Note: the PDK is modified. The flow below ran on ASAP7 with modified .lib files, in which the cells' delays, pin capacitances and power were randomly rescaled. The results are therefore not those of the original ASAP7. The other PDK files (.lef, .gds, wire RC) are unchanged.

===== src/rtl/bldc_supervisor_pkg.sv =====
// Shared types and helpers for the BLDC spin-up supervisor.
// The state and fault encodings are visible on the supervisor ports.
package bldc_supervisor_pkg;

   typedef enum logic [2:0] {
      IDLE   = 3'd0,
      CLEAR  = 3'd1,
      SPINUP = 3'd2,
      RUN    = 3'd3,
      FAULT  = 3'd4
   } state_t;

   typedef enum logic [1:0] {
      FAULT_NONE          = 2'd0,
      FAULT_START_TIMEOUT = 2'd1,
      FAULT_STALL         = 2'd2,
      FAULT_OVERSPEED     = 2'd3
   } fault_t;

   function automatic int unsigned cycles_per_ms(input int unsigned clk_hz);
      return clk_hz / 1000;
   endfunction

endpackage


===== src/rtl/tick_divider.sv =====
// Free-running prescaler producing a one-cycle strobe every period_cycles cycles.
// clear restarts the count so the strobe can be realigned to an external window.
module tick_divider #(
   parameter int unsigned period_cycles = 250_000
) (
   input  logic sys_clk,
   input  logic reset_n,
   input  logic clear,
   output logic tick
);

   localparam int unsigned cnt_w = (period_cycles > 1) ? $clog2(period_cycles) : 1;
   localparam logic [cnt_w-1:0] cnt_last = cnt_w'(period_cycles - 1);

   logic [cnt_w-1:0] cnt;

   always_ff @(posedge sys_clk) begin
      if (!reset_n || clear) begin
         cnt <= '0;
      end else if (cnt == cnt_last) begin
         cnt <= '0;
      end else begin
         cnt <= cnt + 1'b1;
      end
   end

   // Strobe is high during the last cycle of each period.
   assign tick = (cnt == cnt_last);

endmodule


===== src/rtl/spin_supervisor.sv =====
// Motor spin-up sequencer and run supervisor driven by the window_counter rate.
// Owns the window counter reset, gates commutation drive and latches faults.
module spin_supervisor
   import bldc_supervisor_pkg::*;
#(
   parameter int unsigned clk_freq_hz      = 50_000_000,
   parameter int unsigned sample_time_ms   = 5,
   parameter int unsigned counter_width    = 12,
   parameter int unsigned start_min        = 10,
   parameter int unsigned stall_min        = 4,
   parameter int unsigned stall_confirm    = 3,
   parameter int unsigned overspeed_max    = 2000,
   parameter int unsigned start_timeout_ms = 500,
   parameter int unsigned max_retries      = 2,
   localparam int unsigned retry_w = (max_retries > 0) ? $clog2(max_retries + 1) : 1
) (
   input  logic                     sys_clk,
   input  logic                     reset_n,
   input  logic                     start,
   input  logic                     stop,
   input  logic                     fault_clear,
   input  logic [counter_width-1:0] counter,
   input  logic                     valid,
   output logic                     win_reset_n,
   output logic                     drive_enable,
   output logic                     run_ok,
   output state_t                   state,
   output logic [1:0]               fault_code,
   output logic [retry_w-1:0]       retry_count
);

   localparam int unsigned period_cycles   = sample_time_ms * cycles_per_ms(clk_freq_hz);
   localparam int unsigned timeout_strobes = start_timeout_ms / sample_time_ms;
   localparam int unsigned tmo_w   = (timeout_strobes > 1) ? $clog2(timeout_strobes) : 1;
   localparam int unsigned stall_w = (stall_confirm > 0) ? $clog2(stall_confirm + 1) : 1;

   localparam logic [counter_width-1:0] start_min_c     = counter_width'(start_min);
   localparam logic [counter_width-1:0] stall_min_c     = counter_width'(stall_min);
   localparam logic [counter_width-1:0] overspeed_max_c = counter_width'(overspeed_max);
   localparam logic [tmo_w-1:0]         tmo_last        = tmo_w'(timeout_strobes - 1);
   localparam logic [stall_w-1:0]       stall_confirm_c = stall_w'(stall_confirm);
   localparam logic [retry_w-1:0]       retry_max       = retry_w'(max_retries);

   state_t               state_next;
   fault_t               fault_q, fault_next;
   logic [retry_w-1:0]   retry_q, retry_next;
   logic [tmo_w-1:0]     tmo_cnt, tmo_next;
   logic [stall_w-1:0]   stall_cnt, stall_next, stall_inc;
   logic                 tick;
   logic                 eval_over, eval_low, spin_ok;

   tick_divider #(
      .period_cycles (period_cycles)
   ) u_tick (
      .sys_clk (sys_clk),
      .reset_n (reset_n),
      .clear   (state == CLEAR),
      .tick    (tick)
   );

   // Evaluation qualifiers; a strobe without valid data counts as a stalled sample.
   assign spin_ok   = tick && valid && (counter >= start_min_c);
   assign eval_over = tick && valid && (counter > overspeed_max_c);
   assign eval_low  = tick && (!valid || (counter < stall_min_c));
   assign stall_inc = (stall_cnt >= stall_confirm_c) ? stall_cnt : stall_cnt + 1'b1;

   always_comb begin
      state_next = state;
      fault_next = fault_q;
      retry_next = retry_q;
      tmo_next   = tmo_cnt;
      stall_next = stall_cnt;

      case (state)
         IDLE: begin
            if (start && !stop) begin
               state_next = CLEAR;
               retry_next = '0;
            end
         end

         CLEAR: begin
            tmo_next   = '0;
            stall_next = '0;
            state_next = SPINUP;
         end

         SPINUP: begin
            if (stop) begin
               state_next = IDLE;
            end else if (spin_ok) begin
               state_next = RUN;
            end else if (tick) begin
               if (tmo_cnt == tmo_last) begin
                  if (retry_q < retry_max) begin
                     retry_next = retry_q + 1'b1;
                     state_next = CLEAR;
                  end else begin
                     fault_next = FAULT_START_TIMEOUT;
                     state_next = FAULT;
                  end
               end else begin
                  tmo_next = tmo_cnt + 1'b1;
               end
            end
         end

         RUN: begin
            // A fault found on this strobe takes precedence over a coincident stop.
            if (eval_over) begin
               fault_next = FAULT_OVERSPEED;
               state_next = FAULT;
            end else if (eval_low && (stall_inc >= stall_confirm_c)) begin
               stall_next = stall_inc;
               fault_next = FAULT_STALL;
               state_next = FAULT;
            end else begin
               if (eval_low) begin
                  stall_next = stall_inc;
               end else if (tick) begin
                  stall_next = '0;
               end
               if (stop) begin
                  state_next = IDLE;
               end
            end
         end

         FAULT: begin
            if (fault_clear) begin
               fault_next = FAULT_NONE;
               retry_next = '0;
               state_next = IDLE;
            end
         end

         default: begin
            state_next = IDLE;
         end
      endcase
   end

   always_ff @(posedge sys_clk) begin
      if (!reset_n) begin
         state        <= IDLE;
         fault_q      <= FAULT_NONE;
         retry_q      <= '0;
         tmo_cnt      <= '0;
         stall_cnt    <= '0;
         win_reset_n  <= 1'b0;
         drive_enable <= 1'b0;
         run_ok       <= 1'b0;
      end else begin
         state        <= state_next;
         fault_q      <= fault_next;
         retry_q      <= retry_next;
         tmo_cnt      <= tmo_next;
         stall_cnt    <= stall_next;
         // Outputs follow the next state so they change together with state.
         win_reset_n  <= (state_next == SPINUP) || (state_next == RUN);
         drive_enable <= (state_next == SPINUP) || (state_next == RUN);
         run_ok       <= (state_next == RUN);
      end
   end

   assign fault_code  = fault_q;
   assign retry_count = retry_q;

endmodule


===== config.mk =====
export PLATFORM = asap7
export DESIGN_NAME = spin_supervisor
export DESIGN_NICKNAME = d
export VERILOG_FILES = /design/src/rtl/bldc_supervisor_pkg.sv /design/src/rtl/tick_divider.sv /design/src/rtl/spin_supervisor.sv
export SDC_FILE = /design/constraint.sdc
export NUM_CORES = 1
export LEC_CHECK = 0
export BUFFER_PORTS_ARGS = -buffer_cell BUFx2_ASAP7_75t_R
export CORE_ASPECT_RATIO = 0.9
export CORE_MARGIN = 1
export CORE_UTILIZATION = 53
export CORNER = WC
export DETAILED_ROUTE_END_ITERATION = 8
export HOLD_SLACK_MARGIN = 3.0
export PLACE_DENSITY = 0.84
export SLEW_MARGIN = 20
export SYNTH_ARGS = -nofsm -noshare
export SYNTH_HDL_FRONTEND = slang
export SYNTH_SLANG_ARGS = --single-unit
export TNS_END_PERCENT = 5
export WC_NLDM_LIB_FILES = /design/modified/asap7sc7p5t_AO_RVT_SS_nldm_211120.lib /design/modified/asap7sc7p5t_INVBUF_RVT_SS_nldm_220122.lib /design/modified/asap7sc7p5t_OA_RVT_SS_nldm_211120.lib /design/modified/asap7sc7p5t_SIMPLE_RVT_SS_nldm_211120.lib /design/modified/asap7sc7p5t_SEQ_RVT_SS_nldm_220123.lib

===== constraint.sdc =====
# times in ps, capacitances in fF
create_clock -name sys_clk -period 370 [get_ports sys_clk]
set_clock_uncertainty 10 [all_clocks]
set_input_delay 55.5 -clock sys_clk [delete_from_list [all_inputs] [get_ports sys_clk]]
set_output_delay 55.5 -clock sys_clk [all_outputs]
set_load 2 [all_outputs]

===== asap7_excerpts/config.mk =====
# From asap7/config.mk (excerpt)
# The design's config.mk overrides what is set with ?=.
export DONT_USE_CELLS          = *x1p*_ASAP7* *xp*_ASAP7*
export DONT_USE_CELLS          += SDF* ICG*
export IO_PLACER_H             ?= M4
export IO_PLACER_V             ?= M5
export MIN_ROUTING_LAYER       ?= M2
export MIN_CLK_ROUTING_LAYER   ?= M4
export MAX_ROUTING_LAYER       ?= M7

===== asap7_excerpts/tech.lef =====
# From asap7/lef/asap7_tech_1x_201209.lef (excerpt)
LAYER M2
  TYPE ROUTING ;
  DIRECTION HORIZONTAL ;
  WIDTH 0.018 ;
  PITCH 0.045 0.036 ;
END M2
LAYER M3
  TYPE ROUTING ;
  DIRECTION VERTICAL ;
  PITCH 0.036 ;
  WIDTH 0.018 ;
END M3
LAYER M4
  TYPE ROUTING ;
  DIRECTION HORIZONTAL ;
  PITCH 0.048 ;
  WIDTH 0.024 ;
END M4
LAYER M5
  TYPE ROUTING ;
  DIRECTION VERTICAL ;
  PITCH 0.048 ;
  WIDTH 0.024 ;
END M5
LAYER M6
  TYPE ROUTING ;
  DIRECTION HORIZONTAL ;
  PITCH 0.064 ;
  WIDTH 0.032 ;
END M6
LAYER M7
  TYPE ROUTING ;
  DIRECTION VERTICAL ;
  PITCH 0.064 ;
  WIDTH 0.032 ;
  TYPE ROUTING ;
  DIRECTION VERTICAL ;
END M7
# From asap7/lef/asap7sc7p5t_28_R_1x_220121a.lef (excerpt)
SITE asap7sc7p5t
  CLASS CORE ;
  SIZE 0.054 BY 0.270 ;
END asap7sc7p5t

===== asap7_excerpts/setRC.tcl =====
# From asap7/setRC.tcl (excerpt)
# Resistance in kohm and capacitance in fF, per um of wire. Final timing uses extracted values instead.
set_layer_rc -layer M2 -resistance 4.62311E-02 -capacitance 1.84542E-01
set_layer_rc -layer M3 -resistance 3.63251E-02 -capacitance 1.53955E-01
set_layer_rc -layer M4 -resistance 2.03083E-02 -capacitance 1.89434E-01
set_layer_rc -layer M5 -resistance 1.93005E-02 -capacitance 1.71593E-01
set_layer_rc -layer M6 -resistance 1.18619E-02 -capacitance 1.76146E-01
set_layer_rc -layer M7 -resistance 1.25311E-02 -capacitance 1.47030E-01
set_wire_rc -signal -resistance 3.23151E-02 -capacitance 1.73323E-01
set_wire_rc -clock -resistance 5.13971E-02 -capacitance 1.44549E-01

===== asap7_excerpts/modified/cells.lib =====
/* Modified .lib (not the original ASAP7 values) */
/* An excerpt, not the whole library; the values are the modified ones that the flow read. Cells:
   for some kinds of gate, the type with the most instances after synthesis (run 1). Some cells of
   the worst setup path after synthesis (run 1) are included. Some of that path's arcs have their
   delay table, with only the index points near the path's slews and loads. Where several tables fit
   an arc's edges, the slowest sets its delay; tables that set no delay on this path are left out.
   The other tables are samples, cut to their first index points. Units and nominal conditions, the
   same in each file, are given once. Everything else is left out. */
/* /design/modified/asap7sc7p5t_AO_RVT_SS_nldm_211120.lib (modified) */
library (asap7sc7p5t_AO_RVT_SS_nldm_211120) {
  delay_model : table_lookup;
  capacitive_load_unit (1,ff);
  leakage_power_unit : "1pW";
  time_unit : "1ps";
  voltage_unit : "1V";
  nom_voltage : 0.63;
  lu_table_template (delay_template_7x7_x1) {
    variable_1 : input_net_transition;
    variable_2 : total_output_net_capacitance;
  }
  cell (AO21x1_ASAP7_75t_R) {
    area : 0.08748;
    leakage_power () {
      value : 1164.77;
    }
    pin (Y) {
      direction : output;
      function : "(A1 * A2) + (B)";
      max_capacitance : 46.08;
      timing () {
        related_pin : "A1";
        timing_sense : positive_unate;
        timing_type : combinational;
        cell_rise (delay_template_7x7_x1) {
          index_1 ("5, 10");
          index_2 ("0.72, 1.44, 2.88");
          values ( \
            "14.9635, 18.1477, 24.0141", \
            "15.7293, 18.9153, 24.7809" \
          );
        }
      }
    }
    pin (A1) {
      direction : input;
      capacitance : 0.576247;
    }
    pin (A2) {
      direction : input;
      capacitance : 0.591642;
    }
    pin (B) {
      direction : input;
      capacitance : 0.592638;
    }
  }
}
/* /design/modified/asap7sc7p5t_INVBUF_RVT_SS_nldm_220122.lib (modified) */
library (asap7sc7p5t_INVBUF_RVT_SS_nldm_211120) {
  lu_table_template (delay_template_7x7_x1) {
    variable_1 : input_net_transition;
    variable_2 : total_output_net_capacitance;
  }
  cell (BUFx2_ASAP7_75t_R) {
    area : 0.0729;
    leakage_power () {
      value : 1263.55;
    }
    pin (Y) {
      direction : output;
      function : "A";
      max_capacitance : 92.16;
      timing () {
        related_pin : "A";
        timing_sense : positive_unate;
        timing_type : combinational;
        cell_rise (delay_template_7x7_x1) {
          index_1 ("5, 10, 20");
          index_2 ("1.44, 2.88");
          values ( \
            "11.9595, 14.5554", \
            "12.8891, 15.4965", \
            "14.6495, 17.2335" \
          );
        }
      }
    }
    pin (A) {
      direction : input;
      capacitance : 0.704035;
    }
  }
  cell (INVx1_ASAP7_75t_R) {
    area : 0.04374;
    leakage_power () {
      value : 388.937;
    }
    pin (Y) {
      direction : output;
      function : "!A";
      max_capacitance : 46.08;
      timing () {
        related_pin : "A";
        timing_sense : negative_unate;
        timing_type : combinational;
        cell_rise (delay_template_7x7_x1) {
          index_1 ("5, 10");
          index_2 ("0.72, 1.44, 2.88");
          values ( \
            "5.2661, 7.75035, 12.6557", \
            "6.20392, 8.7053, 13.6163" \
          );
        }
      }
    }
    pin (A) {
      direction : input;
      capacitance : 0.590341;
    }
  }
}
/* /design/modified/asap7sc7p5t_OA_RVT_SS_nldm_211120.lib (modified) */
library (asap7sc7p5t_OA_RVT_SS_nldm_211120) {
  lu_table_template (delay_template_7x7_x1) {
    variable_1 : input_net_transition;
    variable_2 : total_output_net_capacitance;
  }
  cell (OA21x2_ASAP7_75t_R) {
    area : 0.10206;
    leakage_power () {
      value : 1722.02;
    }
    pin (Y) {
      direction : output;
      function : "(A1 * B) + (A2 * B)";
      max_capacitance : 92.16;
      timing () {
        related_pin : "A1";
        timing_sense : positive_unate;
        timing_type : combinational;
        cell_rise (delay_template_7x7_x1) {
          index_1 ("5, 10");
          index_2 ("1.44, 2.88");
          values ( \
            "22.9499, 27.3596", \
            "24.1136, 28.5293" \
          );
        }
      }
    }
    pin (A1) {
      direction : input;
      capacitance : 0.692557;
    }
    pin (A2) {
      direction : input;
      capacitance : 0.732947;
    }
    pin (B) {
      direction : input;
      capacitance : 0.717671;
    }
  }
}
/* /design/modified/asap7sc7p5t_SIMPLE_RVT_SS_nldm_211120.lib (modified) */
library (asap7sc7p5t_SIMPLE_RVT_SS_nldm_211120) {
  lu_table_template (delay_template_7x7_x1) {
    variable_1 : input_net_transition;
    variable_2 : total_output_net_capacitance;
  }
  power_lut_template (power_template_7x7_x1) {
    variable_1 : input_transition_time;
    variable_2 : total_output_net_capacitance;
  }
  cell (AND2x2_ASAP7_75t_R) {
    area : 0.08748;
    pin (Y) {
      direction : output;
      function : "(A * B)";
      max_capacitance : 92.16;
      timing () {
        related_pin : "B";
        timing_sense : positive_unate;
        timing_type : combinational;
        cell_rise (delay_template_7x7_x1) {
          index_1 ("10, 20");
          index_2 ("1.44, 2.88");
          values ( \
            "26.678, 31.7919", \
            "29.5762, 34.676" \
          );
        }
      }
    }
    pin (A) {
      direction : input;
      capacitance : 0.469871;
    }
    pin (B) {
      direction : input;
      capacitance : 0.514907;
    }
  }
  cell (AND3x1_ASAP7_75t_R) {
    area : 0.08748;
    leakage_power () {
      value : 1145.93;
    }
    pin (Y) {
      direction : output;
      function : "(A * B * C)";
      max_capacitance : 46.08;
      internal_power () {
        related_pin : "C";
        rise_power (power_template_7x7_x1) {
          index_1 ("5, 10");
          index_2 ("0.72, 1.44");
          values ( \
            "0.0589628, 0.0611539", \
            "0.0575557, 0.0596981" \
          );
        }
      }
    }
    pin (A) {
      direction : input;
      capacitance : 0.576101;
    }
    pin (B) {
      direction : input;
      capacitance : 0.53669;
    }
    pin (C) {
      direction : input;
      capacitance : 0.53586;
    }
  }
  cell (NAND2x1_ASAP7_75t_R) {
    area : 0.08748;
    leakage_power () {
      value : 764.925;
    }
    pin (Y) {
      direction : output;
      function : "(!A) + (!B)";
      max_capacitance : 46.08;
      timing () {
        related_pin : "A";
        timing_sense : negative_unate;
        timing_type : combinational;
        cell_rise (delay_template_7x7_x1) {
          index_1 ("5, 10");
          index_2 ("0.72, 1.44, 2.88");
          values ( \
            "7.85002, 10.3392, 15.2125", \
            "8.71229, 11.2228, 16.1164" \
          );
        }
      }
      internal_power () {
        related_pin : "B";
        rise_power (power_template_7x7_x1) {
          index_1 ("5, 10, 20");
          index_2 ("0.72, 1.44");
          values ( \
            "0.119222, 0.122951", \
            "0.114326, 0.118995", \
            "0.110523, 0.113042" \
          );
        }
      }
    }
    pin (A) {
      direction : input;
      capacitance : 1.25786;
    }
    pin (B) {
      direction : input;
      capacitance : 1.25724;
    }
  }
  cell (NOR2x1_ASAP7_75t_R) {
    area : 0.08748;
    leakage_power () {
      value : 757.417;
    }
    pin (Y) {
      direction : output;
      function : "(!A * !B)";
      max_capacitance : 46.08;
      timing () {
        related_pin : "A";
        timing_sense : negative_unate;
        timing_type : combinational;
        cell_rise (delay_template_7x7_x1) {
          index_1 ("5, 10");
          index_2 ("0.72, 1.44");
          values ( \
            "12.5502, 16.7353", \
            "14.0191, 18.2353" \
          );
        }
      }
    }
    pin (A) {
      direction : input;
      capacitance : 1.30688;
    }
    pin (B) {
      direction : input;
      capacitance : 1.32836;
    }
  }
  cell (OR3x1_ASAP7_75t_R) {
    area : 0.08748;
    leakage_power () {
      value : 528.766;
    }
    pin (Y) {
      direction : output;
      function : "(A) + (B) + (C)";
      max_capacitance : 46.08;
      timing () {
        related_pin : "C";
        timing_sense : positive_unate;
        timing_type : combinational;
        cell_fall (delay_template_7x7_x1) {
          index_1 ("40, 80");
          index_2 ("1.44, 2.88, 5.76");
          values ( \
            "42.1617, 48.9999, 60.7942", \
            "46.8097, 53.8142, 65.7224" \
          );
        }
      }
    }
    pin (A) {
      direction : input;
      capacitance : 0.812785;
    }
    pin (B) {
      direction : input;
      capacitance : 0.756136;
    }
    pin (C) {
      direction : input;
      capacitance : 0.756908;
    }
  }
  cell (OR5x1_ASAP7_75t_R) {
    area : 0.11664;
    pin (Y) {
      direction : output;
      function : "(A) + (B) + (C) + (D) + (E)";
      max_capacitance : 46.08;
      timing () {
        related_pin : "C";
        timing_sense : positive_unate;
        timing_type : combinational;
        cell_fall (delay_template_7x7_x1) {
          index_1 ("40, 80");
          index_2 ("2.88, 5.76");
          values ( \
            "69.7524, 83.4814", \
            "74.7145, 88.41" \
          );
        }
      }
      timing () {
        related_pin : "D";
        timing_sense : positive_unate;
        timing_type : combinational;
        cell_fall (delay_template_7x7_x1) {
          index_1 ("20, 40, 80");
          index_2 ("1.44, 2.88, 5.76");
          values ( \
            "60.577, 69.081, 82.8058", \
            "63.0744, 71.5725, 85.3062", \
            "67.3887, 75.8608, 89.5835" \
          );
        }
      }
    }
    pin (A) {
      direction : input;
      capacitance : 0.714926;
    }
    pin (B) {
      direction : input;
      capacitance : 0.643414;
    }
    pin (C) {
      direction : input;
      capacitance : 0.641127;
    }
    pin (D) {
      direction : input;
      capacitance : 0.643022;
    }
    pin (E) {
      direction : input;
      capacitance : 0.698072;
    }
  }
  cell (XOR2x2_ASAP7_75t_R) {
    area : 0.16038;
    leakage_power () {
      value : 1876.17;
    }
    pin (Y) {
      direction : output;
      function : "(A * !B) + (!A * B)";
      max_capacitance : 92.16;
      timing () {
        related_pin : "B";
        timing_sense : negative_unate;
        timing_type : combinational;
        when : "A";
        cell_rise (delay_template_7x7_x1) {
          index_1 ("10, 20, 40");
          index_2 ("1.44, 2.88");
          values ( \
            "41.7999, 46.8215", \
            "44.765, 49.7908", \
            "50.344, 55.3559" \
          );
        }
      }
    }
    pin (A) {
      direction : input;
      capacitance : 1.08449;
    }
    pin (B) {
      direction : input;
      capacitance : 1.15348;
    }
  }
}
/* /design/modified/asap7sc7p5t_SEQ_RVT_SS_nldm_220123.lib (modified) */
library (asap7sc7p5t_SEQ_RVT_SS_nldm_220123) {
  lu_table_template (delay_template_7x7) {
    variable_1 : input_net_transition;
    variable_2 : total_output_net_capacitance;
  }
  power_lut_template (passive_power_template_7x1) {
    variable_1 : input_transition_time;
  }
  cell (DFFHQNx1_ASAP7_75t_R) {
    area : 0.2916;
    leakage_power () {
      value : 2014.87;
    }
    pin (QN) {
      direction : output;
      function : "IQN";
      max_capacitance : 46.08;
      timing () {
        related_pin : "CLK";
        timing_sense : non_unate;
        timing_type : rising_edge;
        cell_fall (delay_template_7x7) {
          index_1 ("5, 10, 20");
          index_2 ("2.88, 5.76");
          values ( \
            "74.0701, 89.6826", \
            "75.5639, 91.1807", \
            "78.5235, 94.1467" \
          );
        }
      }
    }
    pin (CLK) {
      direction : input;
      capacitance : 0.607428;
      internal_power () {
        when : "(!D * !QN)";
        fall_power (passive_power_template_7x1) {
          index_1 ("5, 10, 20");
          values ( \
            "0.311398, 0.309947, 0.30712" \
          );
        }
      }
    }
    pin (D) {
      direction : input;
      capacitance : 0.713627;
    }
    ff (IQN,IQNN) {
      clocked_on : "CLK";
      next_state : "!D";
    }
  }
}

Results with the modified .lib:
# Cells and area after synthesis (run 1), for the excerpt's cell types
# synth_cell_usage
cell_type,count,area_um2
DFFHQNx1,35,10.206
INVx1,33,1.443
AND3x1,25,2.187
NAND2x1,18,1.575
OR3x1,16,1.400
AO21x1,13,1.137
OA21x2,11,1.123
AND2x2,10,0.875
BUFx2,8,0.583
NOR2x1,6,0.525
OR5x1,4,0.467
XOR2x2,2,0.321
other types (18),67,8.165
total,248,30.006

# Slew, load and delay along the worst setup path after synthesis (run 1)
# No wires, ideal clock.
# synth_path_start
kind,reg-to-reg
launch_clk_at_ps,0.0
# synth_arcs
cell_type,arc,edge_in_out,input_transition_ps,load_fF,arc_delay_ps,t_out_ps
DFFHQNx1,CLK -> QN,rise -> fall,0.0,5.13,84.7,84.7
OR5x1,C -> Y,fall -> fall,62.1,3.90,77.4,162.1
OR5x1,D -> Y,fall -> fall,44.7,3.26,73.9,236.0
OR3x1,C -> Y,fall -> fall,40.1,3.28,50.6,286.7
OR2x2,B -> Y,fall -> fall,33.6,2.85,36.6,323.2
XOR2x2,B -> Y,fall -> rise,19.4,0.51,41.3,364.6
AND2x2,B -> Y,rise -> rise,12.4,0.71,24.8,389.4
# synth_capture
arrival_ps,389.4
required_time_ps,337.0
slack_ps,-52.3

Results with the modified .lib:
==> results of run 1 <==
[final cells by class]
type	instances	area, um^2	share of cell area [%]
Multi-Input combinational cell	172	17.8	48.5
Inverter	33	1.44	3.94
Clock inverter	2	0.131	0.358
Clock buffer	5	0.365	0.996
Tap cell	52	1.52	4.14
Timing Repair Buffer	70	5.18	14.1
Sequential cell	35	10.2	27.9
[registers in the layout, summed over array words and instances (netlist names)]
signal / cells
run_ok: 1
stall_cnt: 2
fault_code: 2
tmo_cnt: 7
u_tick.cnt: 18
retry_count: 2
state: 3
[timing repair]
item	4_1_cts	5_1_grt
setup buffers	0	2
pin swaps	5	7
endpoints found under the setup margin	3	5
cloned	0	0
[critical path, cell delays in order (launching register included)]
cell,delay (ps)
DFFHQNx1,72
OR4x1,54
OR5x1,66
OR3x1,48
OR2x2,35
XOR2x2,41
AND2x2,25
[cell families (layout without fill, tap and decap cells)]
logic type	count (synthesis)	count (layout)
DFF	35	35
buffers and inverters	41	110
AOI/OAI and AO/OA	53	53
and+or+nand+nor	116	116
xor gates and xnor gates	3	3
[worst max-delay path by stage]
| stage | slack [ps] | endpoint | cells past startpoint |
|---|---|---|---|
| floorplan | -50 | u_tick.cnt[15] | 6 |
| global placement | -3 | u_tick.cnt[17] | 6 |
| detailed placement | -5 | u_tick.cnt[17] | 6 |
| CTS | 1 | u_tick.cnt[15] | 6 |
| global route | -0.1 | u_tick.cnt[15] | 6 |
| finish | 4 | u_tick.cnt[15] | 6 |
[metal layers]
| metal | global-route usage (%) | up-vias |
|---|---|---|
| M1 | - | 1016 |
| M2 | 15.2 | 1320 |
| M3 | 16.7 | 132 |
| M4 | 2.60 | 23 |
| M5 | 2.07 | 0 |
| M6 | 0 | 0 |
| M7 | 0 | - |
[per-stage QoR]
stage	setup slack (ps)	util, %	instances
final	4.11	66.1	369
after global routing	-0.120	66.1	369
after CTS	1.11	65.9	367
after detailed placement	-4.99	65.0	360
after global placement	-3.04	65.0	360
after floorplan	-49.7	-	248
[report_power, final]
| group | internal, mW | switching [mW] | leakage, nW | total, mW |
|---|---|---|---|---|
| Sequential | 0.0620 | 0.000947 | 56.8 | 0.0630 |
| Clock | 0.00998 | 0.0352 | 4.13 | 0.0452 |
| Combinational | 0.00921 | 0.0156 | 250 | 0.0250 |
| Total | 0.0812 | 0.0517 | 310 | 0.133 |
[layout by cell type (no fill, tap or decap), drive strengths merged]
cell / count
AND2: 11
OR3: 16
NAND3: 3
OAI21: 8
AND4: 8
XNOR2: 1
AOI21: 4
OR4: 11
AO32: 3
DFFHQN: 35
OR5: 4
AOI22: 1
NOR3: 2
AOI211: 1
OR2: 10
AO31: 1
OA211: 4
AO22: 1
NOR2: 6
OA21: 11
NAND2: 18
AO21: 13
INV: 35
AO221: 3
OA31: 3
BUF: 75
XOR2: 2
AND5: 2
AND3: 25
==> metrics.txt, run 1 <==
Core Area 55.3 um^2; Overall Global Routing Usage 7.61%; Die Footprint 90.7 um^2; Hold Vio Cnt, Final 0; M2 wire length 204 um; Crit Reg-Reg Endpoint u_tick.cnt[15]; RR Startpoint u_tick.cnt[9]; Synth top cells by count 35 x DFFHQNx1, 33 x INVx1, 25 x AND3x1; Initial Utilization 54.2%; area post-placement 36.0 um^2; final worst path period share 98.9%; fin. max-slew vios 0; share of cells above drive strength 1 37.5%; Worst slew margin 78.4%; setup_tns 0 ps; FMAX 2.73 GHz; Reg2Reg Setup Slack 4 ps; WP data required 385 ps; most used flip-flop cell after synthesis DFFHQNx1; Resize count post-CTS 0; RSZ-0062 raised after global routing yes; first-pass GRT wire length 921 um; Worst Tran Pin Value 69.2 ps; vias in the first global route 2299; status complete, no violations; highest routed metal layer M5; chip height 9.14 um; synthesis warning total 1; total power 133 uW; Clock transition at path regs 32 ps; Synth area leaders DFFHQNx1 34%, AND3x1 7.3%, NAND2x1 5.2%; synthesis-to-finish area growth 22.0%; Leak 310 nW; post-synth top area cell DFFHQNx1; wire length on M4 43 um; max_cap viols 0; initial drt markers 30; setup violators final 0; Via density 6.75; # H-tree levels 2; Hold Path End state[2]; CTS Buffer Depth 2; syn_nets 266; DR WL M3 295 um; sequential fraction of the synthesis area 34.0%; Min Hold Slack 33.1 ps; #FFs+latches synth 35; worst-skew pair later-pin latency 41 ps; post-route design area 36.6 um^2; nets 335; final antenna-violating net count 0; 1st-pass router iterations 3; clock sinks 35; post-synthesis async set-or-reset flop share 0%; peak supply drop 1.76 mV; CP startpoint u_tick.cnt[9]; top-area cell type share of the netlist area 34.0%; adder-cell share of the synthesized area 0%; fillers 277; simple-gate share of the synthesized area 36.7%; Via Count 2491; largest net degree at the start of global routing 17; critical path class flop to flop; # diodes 0; final wirelength 561 um; Die W 9.93 um; CP max FO 4; row cnt 26; I/O pins 28; CTS tree done; hold path startpoint reset_n; PwrDens 3640 mW/mm^2; Post-Synthesis Cells 248; top-count cell post-synth DFFHQNx1; main combinational cell family by area after synthesis simple AND/OR/NAND/NOR gates; IO Port Bufs 27; Avg Synthesized Cell Area 0.121 um^2; grt ovf 0; Worst setup EP type flop; clock tree root buffer cell BUFx2; Min Clock Period, post-route 366 ps; routed len/inst 1.52 um; Synth Cell Area 30.0 um^2; Unique masters post-synth 30; total CTS buffers 5; # hold bufs at CTS 0; worst hold-check path type input pin to flop; Final HPWL DP 461 um; xor/xnor cell area share of the yosys netlist 1.65%; Min-Delay Path Depth 2; Compound-Gate Fraction of Synth Area 20.8%; Critical Path Source Type flop; Placer Congestion 0.561; WP data arrival 381 ps; DRC violations left 0; Worst Reg-to-Reg Cells 6
No activity file was read; power rests on OpenSTA's default activity.
==> run 2: changes to the inputs <==
--- a/config.mk
+++ b/config.mk
@@ -8,11 +8,11 @@
 export BUFFER_PORTS_ARGS = -buffer_cell BUFx2_ASAP7_75t_R
 export CORE_ASPECT_RATIO = 0.9
 export CORE_MARGIN = 1
-export CORE_UTILIZATION = 53
+export CORE_UTILIZATION = 40
 export CORNER = WC
 export DETAILED_ROUTE_END_ITERATION = 8
 export HOLD_SLACK_MARGIN = 3.0
-export PLACE_DENSITY = 0.84
+export PLACE_DENSITY = 0.68
 export SLEW_MARGIN = 20
 export SYNTH_ARGS = -nofsm -noshare
 export SYNTH_HDL_FRONTEND = slang
Results with the modified .lib:
==> metrics.txt, run 2 (same netlist as run 1, synthesis figures left out) <==
Worst slew margin 78.5%; Worst Tran Pin Value 68.8 ps; most common cell after layout, fill and taps aside BUFx2; CP startpoint u_tick.cnt[2]; biggest regs u_tick.cnt x18, tmo_cnt x7, state x3; worst-skew pair later-pin latency 41 ps; critical path class flop to flop; CP max FO 4; M3 GRT Util 12.8%; Via density 6.35; DR WL M3 261 um; final antenna-violating net count 0; WP data required 386 ps; IO Port Bufs 27; area post-placement 36.2 um^2; Leak 315 nW; largest net degree at the start of global routing 17; fillers 404; clock sinks 35; hold path startpoint reset_n; row cnt 30; Resize count post-CTS 0; Min Clock Period, post-route 364 ps; I/O pins 28; Die Footprint 114 um^2; register area 10.2 um^2; Max stage delay cell, worst path DFFHQNx1; # H-tree levels 2; nets 335; WP data arrival 380 ps; chip height 10.2 um; vias in the first global route 2302; RR Startpoint u_tick.cnt[2]; max reg flops 18; Final Core Density 50.6%; total power 153 uW; grt ovf 0; RSZ-0062 raised after global routing yes; FMAX 2.75 GHz; post-route design area 37.2 um^2; wire length on M4 35 um; peak supply drop 2.01 mV; status complete, no violations; Overall Global Routing Usage 6.28%; Hold Vio Cnt, Final 0; final wirelength 564 um; WP buf/inv 0; Initial Utilization 40.8%; Clock transition at path regs 33 ps; pre-CTS WS -4.44 ps; worst hold-check path type input pin to flop; slowest stage delay, CP 72 ps; first-pass GRT wire length 939 um; M4 GRT Util 1.78%; Die W 11.1 um; Final HPWL DP 455 um; max_cap viols 0; Critical Path Source Type flop; Core Area 73.5 um^2; multi-input combinational cell area 17.8 um^2; M2 Track Usage GR 14.3%; # diodes 0; routed len/inst 1.49 um; synthesis-to-finish area growth 24.0%; family with the most delay on the worst path simple AND/OR/NAND/NOR gates; Placer Congestion 0.536; Post-Layout Cell Count 378; Final WS setup 6.38 ps; most frequent cells in the layout 75 x BUFx2, 35 x DFFHQNx1, 34 x INVx1; DRC violations left 0; Worst setup EP type flop; CTS tree done; Via Count 2400; Placed Cells 369; fin. max-slew vios 0; Top reg by flops u_tick.cnt; M2 wire length 248 um; total CTS buffers 5; final worst path period share 98.3%; share of cells above drive strength 1 37.4%; PwrDens 4100 mW/mm^2; most used cell, CP OR5x1; CTS Buffer Depth 2; 1st-pass router iterations 3; # hold bufs at CTS 0; setup violators final 0; crit path cell chain OR5x1, OR5x1, OR3x1, OR4x1, XNOR2x1, AND2x4; gr busiest metal M2; initial drt markers 70; clock tree root buffer cell BUFx2
-- run 2: cell count changes in the layout (fill, tap and decap cells not counted) --
cell,delta
BUFx2,+1
BUFx24,+1
BUFx6f,-1
INVx1,+1
INVx2,-1
-- run 2: final cells by class --
class / count / share of cell area, %
Timing Repair Buffer: 70 / 13.7
Clock inverter: 2 / 0.314
Sequential cell: 35 / 27.4
Tap cell: 60 / 4.70
Multi-Input combinational cell: 172 / 47.8
Clock buffer: 6 / 2.16
Inverter: 33 / 3.88
-- run 2: worst register-to-register path: stages (launching register included) --
cell	delay, ps
DFFHQNx1	72
OR5x1	66
OR5x1	55
OR3x1	47
OR4x1	53
XNOR2x1	21
AND2x4	26
-- run 2: power by group --
part	total [mW]	switching (mW)	leakage, nW	internal, mW
clock network	0.0653	0.0385	10.6	0.0268
logic	0.0245	0.0154	248	0.00891
registers	0.0628	0.000854	56.8	0.0619
total	0.153	0.0547	315	0.0976
-- run 2: timing repair --
item	CTS	global route
pin swaps	6	7
endpoints found under the setup margin	3	3
setup buffers	0	1
-- run 2: worst paths after layout --
path	endpoint	slack [ps]	cells past startpoint
max	u_tick.cnt[17]	6	6
min	tmo_cnt[0]	32	2
max reg2reg	u_tick.cnt[17]	6	6
min reg2reg	fault_code[0]	50	1
-- run 2: through the flow --
stage	hold slack [ps]	TNS, ps
2_1_floorplan	48.0	-162
3_3_place_gp	50.0	-2.74
3_5_place_dp	50.5	-6.01
4_1_cts	30.9	-0.295
5_1_grt	31.0	-1.82
6_report	31.9	0
-- run 2: layer usage --
metal | part of all wire [%] | vias to the layer above
M5 | 3.4 | 0
M1 | - | 1016
M7 | 0 | -
M6 | 0 | 0
M2 | 44 | 1279
M3 | 46 | 80
M4 | 6.2 | 25
==> run 3: changes to the inputs <==
--- a/config.mk
+++ b/config.mk
@@ -8,11 +8,11 @@
 export BUFFER_PORTS_ARGS = -buffer_cell BUFx2_ASAP7_75t_R
 export CORE_ASPECT_RATIO = 0.9
 export CORE_MARGIN = 1
-export CORE_UTILIZATION = 40
+export CORE_UTILIZATION = 25
 export CORNER = WC
 export DETAILED_ROUTE_END_ITERATION = 8
 export HOLD_SLACK_MARGIN = 3.0
-export PLACE_DENSITY = 0.68
+export PLACE_DENSITY = 0.5
 export SLEW_MARGIN = 20
 export SYNTH_ARGS = -nofsm -noshare
 export SYNTH_HDL_FRONTEND = slang
Results with the modified .lib:
==> metrics.txt, run 3 (same netlist as run 1, synthesis figures left out) <==
status complete, no violations; fin. max-slew vios 0; max_cap viols 0; P_sw 52.9 uW; Min-Delay Path Depth 2; final wirelength 599 um; RR Startpoint u_tick.cnt[2]; Initial Utilization 25.4%; crit path cell chain OR5x1, OR5x1, OR3x1, OR4x1, XNOR2x1, AND2x4; worst hold-check path type input pin to flop; M2 wire length 269 um; vias in the first global route 2250; Worst Reg-to-Reg Cells 6; switching share of power 37.5%; first-pass GRT wire length 980 um; postcts setup bufs 0; most frequent cells in the layout 66 x BUFx2, 35 x INVx1, 35 x DFFHQNx1; Min Clock Period, post-route 362 ps; total power 141 uW; CP max FO 4; worst-skew pair later-pin latency 40 ps; power share of the combinational group 17.3%; row cnt 38; Pint 88.0 uW; Sequential Power Share 44.8%; nets 332; Clock transition at path regs 19 ps; WP data arrival 377 ps; synthesis-to-finish area growth 24.0%; Reg2Reg Setup Slack 8 ps; setup violators final 0; Max stage delay cell, worst path DFFHQNx1; most common cell after layout, fill and taps aside BUFx2; Overall Global Routing Usage 4.54%; Top reg by flops u_tick.cnt; Hold Path End tmo_cnt[0]; peak supply drop 1.13 mV; DRC violations left 0; Core Area 118 um^2; # diodes 0; RSZ-0062 raised after global routing no; Die W 13.5 um; Leak 309 nW; # H-tree levels 2; Final Core Density 31.5%; wire length on M4 34 um; Final HPWL DP 477 um; total CTS buffers 5; CTS Buffer Depth 2; final antenna-violating net count 0; final worst path period share 97.7%; Hold Vio Cnt, Final 0; FMAX 2.77 GHz; most used cell, CP OR5x1; DR WL M3 274 um; Clk pwr share 38.0%; biggest regs u_tick.cnt x18, tmo_cnt x7, state x3; clock sinks 35; critical path class flop to flop; grt ovf 0; IO Port Bufs 27; routed len/inst 1.53 um; Placer Congestion 0.525; 1st-pass router iterations 4; clock tree root buffer cell BUFx4; initial drt markers 23; Worst Tran Pin Value 71.6 ps; largest net degree at the start of global routing 17; PwrDens 3790 mW/mm^2; WP data required 386 ps; fillers 575; share of cells above drive strength 1 36.5%; chip height 12.4 um; Worst setup EP type flop; Via density 5.99; # hold bufs at CTS 0; I/O pins 28; hold path startpoint reset_n; CTS tree done; Crit Reg-Reg Endpoint u_tick.cnt[17]; max reg flops 18; Worst slew margin 77.6%; Via Count 2342; Die Footprint 168 um^2; Critical Path Source Type flop; slowest stage delay, CP 68 ps
## run 3: worst max-delay path by stage
| stage | start | to | depth (start not counted) | slack [ps] |
|---|---|---|---|---|
| floorplan | u_tick.cnt[1] | u_tick.cnt[15] | 6 | -50 |
| finish | u_tick.cnt[2] | u_tick.cnt[17] | 6 | 8 |
| global placement | u_tick.cnt[2] | u_tick.cnt[17] | 6 | -2 |
| CTS | u_tick.cnt[8] | retry_count[0] | 8 | 6 |
| global route | u_tick.cnt[2] | u_tick.cnt[17] | 6 | 1 |
| detailed placement | u_tick.cnt[2] | u_tick.cnt[17] | 6 | -6 |
## run 3: per-layer routing
layer | global-route usage, % | vias up | part of all wire (%)
M7 | 0 | - | 0
M3 | 8.68 | 79 | 46
M6 | 0 | 0 | 0
M5 | 1.22 | 0 | 3.2
M1 | - | 1011 | -
M2 | 10.5 | 1228 | 45
M4 | 1.80 | 24 | 5.7
## run 3: area by class of cell
class                   count  area (um^2)  area share, %
flip-flops and latches     35         10.2           27.4
clock buffers               5        0.510           1.37
clock inverters             3        0.160          0.431
inverters                  33         1.44           3.88
multi-input cells         172         17.8           47.8
well taps                  76         2.22           5.96
repair buffers             67         4.90           13.2
## run 3: what timing repair did
action / CTS / global route
pin swaps: 4 / 1
resized for setup: 0 / 0
setup endpoints to repair: 1 / 2
## run 3: power groups by stage
stage / registers (mW) / clock network, mW / logic [mW]
after floorplan: 0.0657 / 0 / 0.0163
after global placement: 0.0650 / 0 / 0.0244
after detailed placement: 0.0650 / 0 / 0.0244
after CTS: 0.0632 / 0.0552 / 0.0245
after global routing: 0.0632 / 0.0584 / 0.0258
final: 0.0632 / 0.0536 / 0.0244
## run 3: per-stage QoR
stage / instances / cell area, um^2 / TNS [ps] / worst slack [ps] / hold slack [ps]
4_1_cts: 391 / 37.2 / 0 / 6.38 / 36.0
5_1_grt: 391 / 37.2 / 0 / 1.04 / 36.2
2_1_floorplan: 248 / 30.0 / -162 / -49.7 / 48.0
6_report: 391 / 37.2 / 0 / 8.37 / 35.6
3_5_place_dp: 383 / 36.5 / -10.2 / -5.89 / 51.2
3_3_place_gp: 383 / 36.5 / -1.73 / -1.73 / 50.2
## run 3: critical path: cells and delay by family, from the launching register on
| family | cells | cell delay (ps) |
|---|---|---|
| xor gates and xnor gates | 1 | 19 |
| DFF | 1 | 68 |
| and+or+nand+nor | 5 | 250 |
